**src/rtl/game_state_controller_pkg.sv**
```systemverilog
// game_state_controller_pkg: shared game constants, state encoding and score helper
package game_state_controller_pkg;

   typedef enum logic [1:0] {
      ST_IDLE = 2'd0,
      ST_PLAY = 2'd1,
      ST_DEAD = 2'd2
   } state_t;

   localparam logic signed [31:0] INVALID         = -32'sd1;
   localparam logic signed [31:0] PIPE_WIDTH      = 32'sd52;
   localparam logic signed [31:0] PIPE_GAP_HEIGHT = 32'sd100;
   localparam logic signed [31:0] SCREEN_WIDTH    = 32'sd640;

   // score plus 0..3 passed pipes, pinned at the 16-bit ceiling
   function automatic logic [15:0] sat_add16(input logic [15:0] a, input logic [1:0] b);
      logic [16:0] s;
      s = {1'b0, a} + {15'd0, b};
      return s[16] ? 16'hFFFF : s[15:0];
   endfunction

endpackage

```
**src/rtl/game_state_controller_flap_edge_detect.sv**
```systemverilog
// flap_edge_detect: two-flop synchronizer for the raw button plus rising-edge pulse
module flap_edge_detect (
   input  logic iClock,
   input  logic iReset,
   input  logic iFlap,
   output logic oPulse
);

   logic sync0, sync1, prev;

   // synchronize the asynchronous button and remember the last synchronized level
   always_ff @(posedge iClock) begin
      if (iReset) begin
         sync0 <= 1'b0;
         sync1 <= 1'b0;
         prev  <= 1'b0;
      end else begin
         sync0 <= iFlap;
         sync1 <= sync0;
         prev  <= sync1;
      end
   end

   assign oPulse = sync1 & ~prev;

endmodule

```
**src/rtl/game_state_controller.sv**
```systemverilog
// game_state_controller: game FSM, round-robin collision check, scoring and high score
module game_state_controller
   import game_state_controller_pkg::*;
#(
   parameter int BIRD_X    = 160,
   parameter int BIRD_SIZE = 24,
   parameter int GROUND_Y  = 400,
   parameter int DEAD_HOLD = 25000000
) (
   input  logic               iClock,
   input  logic               iReset,
   input  logic               iFlap,
   input  logic signed [31:0] iBirdY,
   input  logic signed [31:0] iPipe1X,
   input  logic signed [31:0] iPipe1Y,
   input  logic signed [31:0] iPipe2X,
   input  logic signed [31:0] iPipe2Y,
   input  logic signed [31:0] iPipe3X,
   input  logic signed [31:0] iPipe3Y,
   output logic [1:0]         oState,
   output logic [15:0]        oScore,
   output logic [15:0]        oHighScore,
   output logic               oCollision
);

   localparam logic signed [31:0] BX   = 32'(BIRD_X);
   localparam logic signed [31:0] BS   = 32'(BIRD_SIZE);
   localparam logic signed [31:0] GY   = 32'(GROUND_Y);
   localparam logic [31:0]        HOLD = 32'(DEAD_HOLD);

   state_t             state, next_state;
   logic               flap, start, hit_q, pipe_hit, bounds;
   logic [1:0]         idx, score_inc;
   logic [2:0]         scores;
   logic [15:0]        score, high_score, score_next;
   logic [31:0]        dead_cnt;
   logic signed [31:0] sel_x, sel_y, bird_bot;
   logic signed [31:0] px [3];
   logic signed [31:0] py [3];
   logic signed [31:0] prev_x [3];

   flap_edge_detect u_flap (
      .iClock (iClock),
      .iReset (iReset),
      .iFlap  (iFlap),
      .oPulse (flap)
   );

   assign px    = '{iPipe1X, iPipe2X, iPipe3X};
   assign py    = '{iPipe1Y, iPipe2Y, iPipe3Y};
   assign start = state == ST_IDLE && flap;

   // collision check against the one pipe selected this cycle, plus the screen bounds
   always_comb begin
      sel_x    = idx == 2'd0 ? px[0] : idx == 2'd1 ? px[1] : px[2];
      sel_y    = idx == 2'd0 ? py[0] : idx == 2'd1 ? py[1] : py[2];
      bird_bot = iBirdY + BS;
      pipe_hit = sel_y != INVALID && sel_x < BX + BS && sel_x + PIPE_WIDTH > BX &&
                 (iBirdY < sel_y || bird_bot > sel_y + PIPE_GAP_HEIGHT);
      bounds   = iBirdY < 0 || bird_bot > GY;
   end

   // a pipe scores when its right edge crosses left of the bird's left edge this cycle
   always_comb begin
      scores = '0;
      for (int i = 0; i < 3; i++)
         scores[i] = state == ST_PLAY && py[i] != INVALID &&
                     prev_x[i] + PIPE_WIDTH >= BX && px[i] + PIPE_WIDTH < BX;
      score_inc  = 2'(scores[0]) + 2'(scores[1]) + 2'(scores[2]);
      score_next = sat_add16(score, score_inc);
   end

   // state register
   always_ff @(posedge iClock) begin
      if (iReset) state <= ST_IDLE;
      else        state <= next_state;
   end

   // next-state logic; the unused encoding falls back to IDLE
   always_comb begin
      next_state = ST_IDLE;
      case (state)
         ST_IDLE: next_state = flap ? ST_PLAY : ST_IDLE;
         ST_PLAY: next_state = hit_q ? ST_DEAD : ST_PLAY;
         ST_DEAD: next_state = flap && dead_cnt >= HOLD ? ST_IDLE : ST_DEAD;
         default: next_state = ST_IDLE;
      endcase
   end

   // outputs
   always_comb begin
      oState     = state;
      oScore     = score;
      oHighScore = high_score;
      oCollision = hit_q;
   end

   // datapath: pipe index, registered hit, score, high score, dead counter, previous X
   always_ff @(posedge iClock) begin
      if (iReset) begin
         idx        <= 2'd0;
         hit_q      <= 1'b0;
         score      <= 16'd0;
         high_score <= 16'd0;
         dead_cnt   <= 32'd0;
         for (int i = 0; i < 3; i++) prev_x[i] <= '0;
      end else begin
         idx        <= idx == 2'd2 ? 2'd0 : idx + 2'd1;
         hit_q      <= state == ST_PLAY && !hit_q && (pipe_hit || bounds);
         score      <= start ? 16'd0 : score_next;
         if (state == ST_PLAY && next_state == ST_DEAD && score_next > high_score)
            high_score <= score_next;
         dead_cnt   <= state != ST_DEAD ? 32'd0 : dead_cnt == HOLD ? dead_cnt : dead_cnt + 32'd1;
         for (int i = 0; i < 3; i++) prev_x[i] <= start ? '0 : px[i];
      end
   end

endmodule

```
**config.mk**
```make
export PLATFORM = asap7
export DESIGN_NAME = game_state_controller
export DESIGN_NICKNAME = d
export VERILOG_FILES = /design/src/rtl/game_state_controller_pkg.sv /design/src/rtl/game_state_controller_flap_edge_detect.sv /design/src/rtl/game_state_controller.sv
export SDC_FILE = /design/constraint.sdc
export NUM_CORES = 1
export LEC_CHECK = 0
export ABC_AREA = 0
export BUFFER_PORTS_ARGS = -buffer_cell BUFx3_ASAP7_75t_R
export CORE_ASPECT_RATIO = 0.75
export CORE_MARGIN = 1
export CORE_UTILIZATION = 62
export CORNER = BC
export DETAILED_ROUTE_END_ITERATION = 6
export GPL_ROUTABILITY_DRIVEN = 0
export PLACE_DENSITY = 0.88
export SLEW_MARGIN = 5
export SYNTH_ARGS = -nofsm -noshare
export SYNTH_HDL_FRONTEND = slang
export SYNTH_SLANG_ARGS = --single-unit
```
**constraint.sdc**
```tcl
# times in ps, capacitances in fF
create_clock -name iClock -period 1700 [get_ports iClock]
set_input_delay 340 -clock iClock [delete_from_list [all_inputs] [get_ports iClock]]
set_output_delay 340 -clock iClock [all_outputs]
set_load 2 [all_outputs]
```
==> impl_metrics.toml, run 1 <==
[run_status]
status = "finished clean"

[yosys]
ys.flop_type = "DFFHQNx1"
syn_area_sq_um = 188
syn_avg_cell_area_sq_um = 0.117
ys_ff_latch = 162
yosys_warnings = 2
seq_area_frac_synth_pct = 25.1
yosys.area.top_type = "DFFHQNx1"
ys_top_cells_by_area = "DFFHQNx1 (25%), AND2x2 (8.0%), XNOR2x2 (5.9%), NAND2x1 (5.0%), OA211x2 (4.9%)"
syn_inst = 1608
async_flop_share_pct = 0
synth_cell_types = 45
syn_nets = 1837
synth_top_area_share_pct = 25.1

[global_routing]
grt_pass1_wl_microns = 7320
grt_pass1_vias = 14500
grtUsageTotal_pct = 15.2
overflow = 0
grt_max_degree = 79

[clock_network]
cts_root_buf = "BUFx4"
cts_made_buffers = 17
cts_setup_buffers = 0
cts_buffer_depth = 2
cts_resized = 0
clk_pin_slew_ps = 13
cts_max_level = 4
worstSkewPairLatency_ps = 66
cts.sinks = 162
ctsHoldBuffers = 0
cts_tree = "done"

[final_layout]
syn2layout_area_growth_pct = 14.2
n_antenna_cell = 0
layout.nets = 2048
drive_gt1_share_pct = 43.9
fin_area_sq_um = 215
final.fill_count = 1521

[timing]
period_share_pct = 57.5
max-slew-margin-rel_pct = 34.4
tns_ps = 0
rsz0062_at_grt = "no"
fmax_mhz = 1020
clock_skew_ps = 6.42
final_hold_viol_count = 0
setup_viol = 0
min_period_ps = 978
worstMarginPinSlew_ps = 210
drv_slew = 0

[detailed_routing]
wl_m2_microns = 1630
via_count = 16300
detail-route-antenna-nets = 0
routed_wl_microns = 4830
vias_per_cell = 8.38
wl_m4_microns = 840
wl_m3_microns = 2100
drt-wirelength-per-cell_microns = 2.49
drt_first_pass_iters = 4
drtIter0Drc = 476
drc = 0

[critical_path]
cp_data_required_time_ps = 1754
critPathCaptureType = "register"
cp_num_buf_inv = 2
critPathArrivalTime_ps = 1031
worstRegToRegCells = 24
cpPeakStageDelay_ps = 58
cp-start-kind = "input pin"
cp_top_family = "simple AND/OR/NAND/NOR gates"
path_class = "input pin to register"
cpMaxStageDelayCell = "OA31x2"
cp_max_fo = 32
cpMostUsedCell = "OA21x2"
cp.depth = 27

[place]
dpl_cell_area_sq_um = 208
io_buffers = 261
hpwl_microns = 3920

[floorplan]
start_util_pct = 63.2
die_w_microns = 22.1
rows = 55
io_pins = 262
dieArea_sq_um = 378
die_height_microns = 17.1
core-area_sq_um = 298

[pwr]
ir_drop_v = 0.000998
leakage_nw = 148
power_density_nw_per_um2 = 2090

[min_path]
whs_path_depth = 1
hp-class = "register to register"

[flow_run]
drv_cap = 0
-- per-layer routing --
| metal | part of all wire (%) | GRT usage (%) | vias up |
|---|---|---|---|
| M3 | 44 | 27.6 | 1485 |
| M1 | - | - | 6140 |
| M5 | 4.8 | 4.48 | 11 |
| M2 | 34 | 35.5 | 8359 |
| M6 | 0.21 | 0.265 | 4 |
| M4 | 17 | 6.84 | 260 |
| M7 | 0.10 | 0.123 | - |
-- final cells by class --
| class | instances | area, sq um | area share, % |
|---|---|---|---|
| clock buffer | 26 | 5.77 | 2.69 |
| clock inverter | 5 | 0.539 | 0.251 |
| inverter | 165 | 7.22 | 3.36 |
| multi-input combinational | 1209 | 128 | 59.4 |
| sequential | 162 | 47.3 | 22.0 |
| tap | 110 | 3.21 | 1.49 |
| timing repair buffer | 264 | 23.1 | 10.8 |
-- synthesized netlist by cell type, types with 3 or more instances --
library cell  number
AND2x2           172
AND3x1            76
AND4x1            73
AND5x1            42
AO211x2            3
AO21x1            92
AO221x1            6
AO22x1             3
AO31x2             3
AO32x1             6
AOI21x1           16
AOI22x1            6
BUFx2             62
BUFx3              5
BUFx6f             3
DFFHQNx1         162
INVx1            165
MAJx2             14
NAND2x1          108
NAND3x1            6
NOR2x1            73
NOR3x1             8
OA211x2           79
OA21x2            45
OA221x2            3
OA222x2            3
OA22x2             6
OA33x2             3
OAI21x1           22
OAI22x1            4
OR2x2             62
OR3x1             63
OR4x1             65
OR5x1             29
XNOR2x2           69
XOR2x2            36
-- flip-flops by register name (all words and copies together) (netlist names) --
register      flops
prev_x           90
dead_cnt         32
oHighScore       16
oScore           16
idx               2
oState            2
oCollision        1
u_flap.prev       1
u_flap.sync0      1
u_flap.sync1      1
-- kinds of logic after synthesis --
family	share of synthesized area, %
AOI/OAI and AO/OA	18.5
DFF	25.1
and+or+nand+nor	39.0
adders and majority gates	1.19
buffers and inverters	6.99
xor gates and xnor gates	9.14
-- cell usage in the layout (no fill, tap or decap), drive strengths merged, types with 14 or more instances in the layout --
| cell | synthesis | final |
|---|---|---|
| OR2 | 62 | 62 |
| AND3 | 77 | 77 |
| OA211 | 79 | 79 |
| XOR2 | 36 | 36 |
| OR4 | 66 | 66 |
| NAND2 | 108 | 108 |
| OR3 | 64 | 64 |
| AND2 | 172 | 172 |
| OAI21 | 22 | 22 |
| MAJ | 14 | 14 |
| OR5 | 29 | 29 |
| NOR2 | 73 | 73 |
| XNOR2 | 71 | 71 |
| BUF | 72 | 290 |
| DFFHQN | 162 | 162 |
| AO21 | 92 | 92 |
| AND5 | 42 | 42 |
| INV | 165 | 170 |
| OA21 | 45 | 45 |
| AND4 | 73 | 73 |
| AOI21 | 16 | 16 |
-- where the power goes --
part | leakage (nW) | total [W] | internal, W | switching [W]
clock network | 6.01 | 0.000158 | 0.0000983 | 0.0000596
logic | 116 | 0.000138 | 0.0000743 | 0.0000631
registers | 26.4 | 0.000153 | 0.000148 | 0.00000519
-- stage by stage --
| stage | worst slack, ps | util (%) | std cells | hold WS (ps) | total power [W] |
|---|---|---|---|---|---|
| CTS | 732 | 72.2 | 1941 | 30.7 | 0.000447 |
| floorplan | 728 | - | 1608 | 32.4 | 0.000263 |
| finish | 722 | 72.2 | 1941 | 29.9 | 0.000449 |
| detailed placement | 664 | 70.1 | 1910 | 33.1 | 0.000293 |
| global placement | 673 | 70.1 | 1910 | 33.5 | 0.000291 |
| global route | 708 | 72.2 | 1941 | 30.7 | 0.000457 |
-- path summary, 6_finish.rpt --
check                     from        endpoint  slack [ps]
hold reg to reg   u_flap.sync0    u_flap.sync1          30
setup reg to reg  prev_x[0][6]  oHighScore[12]         997
setup / recovery    iPipe1X[9]  oHighScore[12]         722
hold / removal    u_flap.sync0    u_flap.sync1          30
Note: power is estimated with default switching activity, not from simulation.
==> inputs of run 2 (changes only) <==
--- a/config.mk
+++ b/config.mk
@@ -9,11 +9,11 @@
 export BUFFER_PORTS_ARGS = -buffer_cell BUFx3_ASAP7_75t_R
 export CORE_ASPECT_RATIO = 0.75
 export CORE_MARGIN = 1
-export CORE_UTILIZATION = 62
+export CORE_UTILIZATION = 58
 export CORNER = BC
 export DETAILED_ROUTE_END_ITERATION = 6
 export GPL_ROUTABILITY_DRIVEN = 0
-export PLACE_DENSITY = 0.88
+export PLACE_DENSITY = 0.83
 export SLEW_MARGIN = 5
 export SYNTH_ARGS = -nofsm -noshare
 export SYNTH_HDL_FRONTEND = slang
==> constraint.sdc (replaced) <==
# times in ps, capacitances in fF
create_clock -name iClock -period 990 [get_ports iClock]
set_input_delay 198 -clock iClock [delete_from_list [all_inputs] [get_ports iClock]]
set_output_delay 198 -clock iClock [all_outputs]
set_load 2 [all_outputs]
==> impl_metrics.toml, run 2 (synthesized netlist as in run 1, its figures left out) <==
[place]
hpwl_microns = 3940
io_buffers = 261
dpl_cell_area_sq_um = 209
dp.cells = 1914

[clock_network]
cts.sinks = 162
cts_root_buf = "BUFx4"
cts_buffer_depth = 2
cts_made_buffers = 17
cts_max_level = 4
cts_resized = 0
cts_setup_buffers = 0
worstSkewPairLatency_ps = 66
cts_tree = "done"
ctsHoldBuffers = 0
clk_pin_slew_ps = 14

[pwr]
power_density_nw_per_um2 = 3500
leakage_nw = 148
ir_drop_v = 0.00196
p_total_w = 0.000752

[detailed_routing]
detail-route-antenna-nets = 0
drtIter0Drc = 497
routed_wl_microns = 4810
drc = 0
via_count = 16100
drt_first_pass_iters = 4
vias_per_cell = 8.29
drt-wirelength-per-cell_microns = 2.47

[global_routing]
overflow = 0
grt_max_degree = 73
grt_pass1_wl_microns = 7300
grt_pass1_vias = 14500
grtUsageTotal_pct = 14.3

[critical_path]
path_class = "input pin to register"
cp_max_fo = 32
cpMostUsedCell = "OA21x2"
cp-start-kind = "input pin"
cpPeakStageDelay_ps = 58
cp_data_required_time_ps = 1041
cpMaxStageDelayCell = "OA31x2"
critPathArrivalTime_ps = 885
critPathCaptureType = "register"

[floorplan]
dieArea_sq_um = 401
core-area_sq_um = 319
start_util_pct = 58.9
die_height_microns = 17.6
rows = 57
die_w_microns = 22.8
io_pins = 262

[final_layout]
layout_common_cells = "BUFx3 (264), AND2x2 (172), INVx1 (165), DFFHQNx1 (160), NAND2x1 (108)"
final.fill_count = 1671
final_common_cell = "BUFx3"
largest_register_ffs = 90
layout.nets = 2048
drive_gt1_share_pct = 43.9
fin_area_sq_um = 215
largest_register = "prev_x"
stdcell_count = 1946
n_antenna_cell = 0
reg_top3 = "prev_x x90, dead_cnt x32"
syn2layout_area_growth_pct = 14.2

[timing]
clock_skew_ps = 6.57
final_hold_viol_count = 0
drv_slew = 0
max-slew-margin-rel_pct = 39.4
tns_ps = 0
setup_viol = 0
period_share_pct = 84.3
worstMarginPinSlew_ps = 194
whs_ps = 32.9
fmax_mhz = 1200
rsz0062_at_grt = "no"
min_period_ps = 835

[flow_run]
drv_cap = 0

[min_path]
hp-class = "register to register"

[run_status]
status = "finished clean"
## run 2: path summary, 6_finish.rpt
check        slack [ps]        endpoint  depth (start not counted)          from
max                 155  oHighScore[13]                         27    iPipe1X[8]
min                  33    u_flap.sync1                          1  u_flap.sync0
max reg2reg         290  oHighScore[13]                         24  prev_x[0][6]
min reg2reg          33    u_flap.sync1                          1  u_flap.sync0
## run 2: layer usage
| layer | track usage [%] | wire length [microns] | vias to the layer above |
|---|---|---|---|
| M7 | 0 | 0 | - |
| M6 | 0.625 | 21 | 6 |
| M5 | 4.50 | 232 | 14 |
| M4 | 5.99 | 702 | 225 |
| M3 | 26.1 | 2120 | 1260 |
| M2 | 33.3 | 1730 | 8494 |
| M1 | - | - | 6140 |
## run 2: critical path, delay by kind of cell
| kind | cells | cell delay (ps) |
|---|---|---|
| AO/OA/AOI/OAI | 9 | 207 |
| XOR/XNOR | 1 | 26 |
| adder cells (fa/ha/maj) | 2 | 78 |
| buffers and inverters | 2 | 36 |
| AND/OR/NAND/NOR | 13 | 329 |
## run 2: per-stage QoR
step / worst slack (ps) / utilization, %
finish: 155 / 67.3
global placement: 106 / 65.4
detailed placement: 95.4 / 65.4
global route: 146 / 67.3
CTS: 165 / 67.3
floorplan: 160 / -
## run 2: layout make-up
cell class	instances	area, sq um	share of cell area (%)
clock buffer	22	4.91	2.29
clock inverter	10	1.20	0.557
inverter	165	7.22	3.36
multi-input combinational	1209	128	59.5
sequential	162	47.3	22.0
tap	114	3.32	1.55
timing repair buffer	264	23.1	10.8
## run 2: power by group
group          switching, W  total, W  internal (W)
logic              0.000108  0.000235      0.000127
registers        0.00000883  0.000263      0.000254
clock network      0.000106  0.000254      0.000148
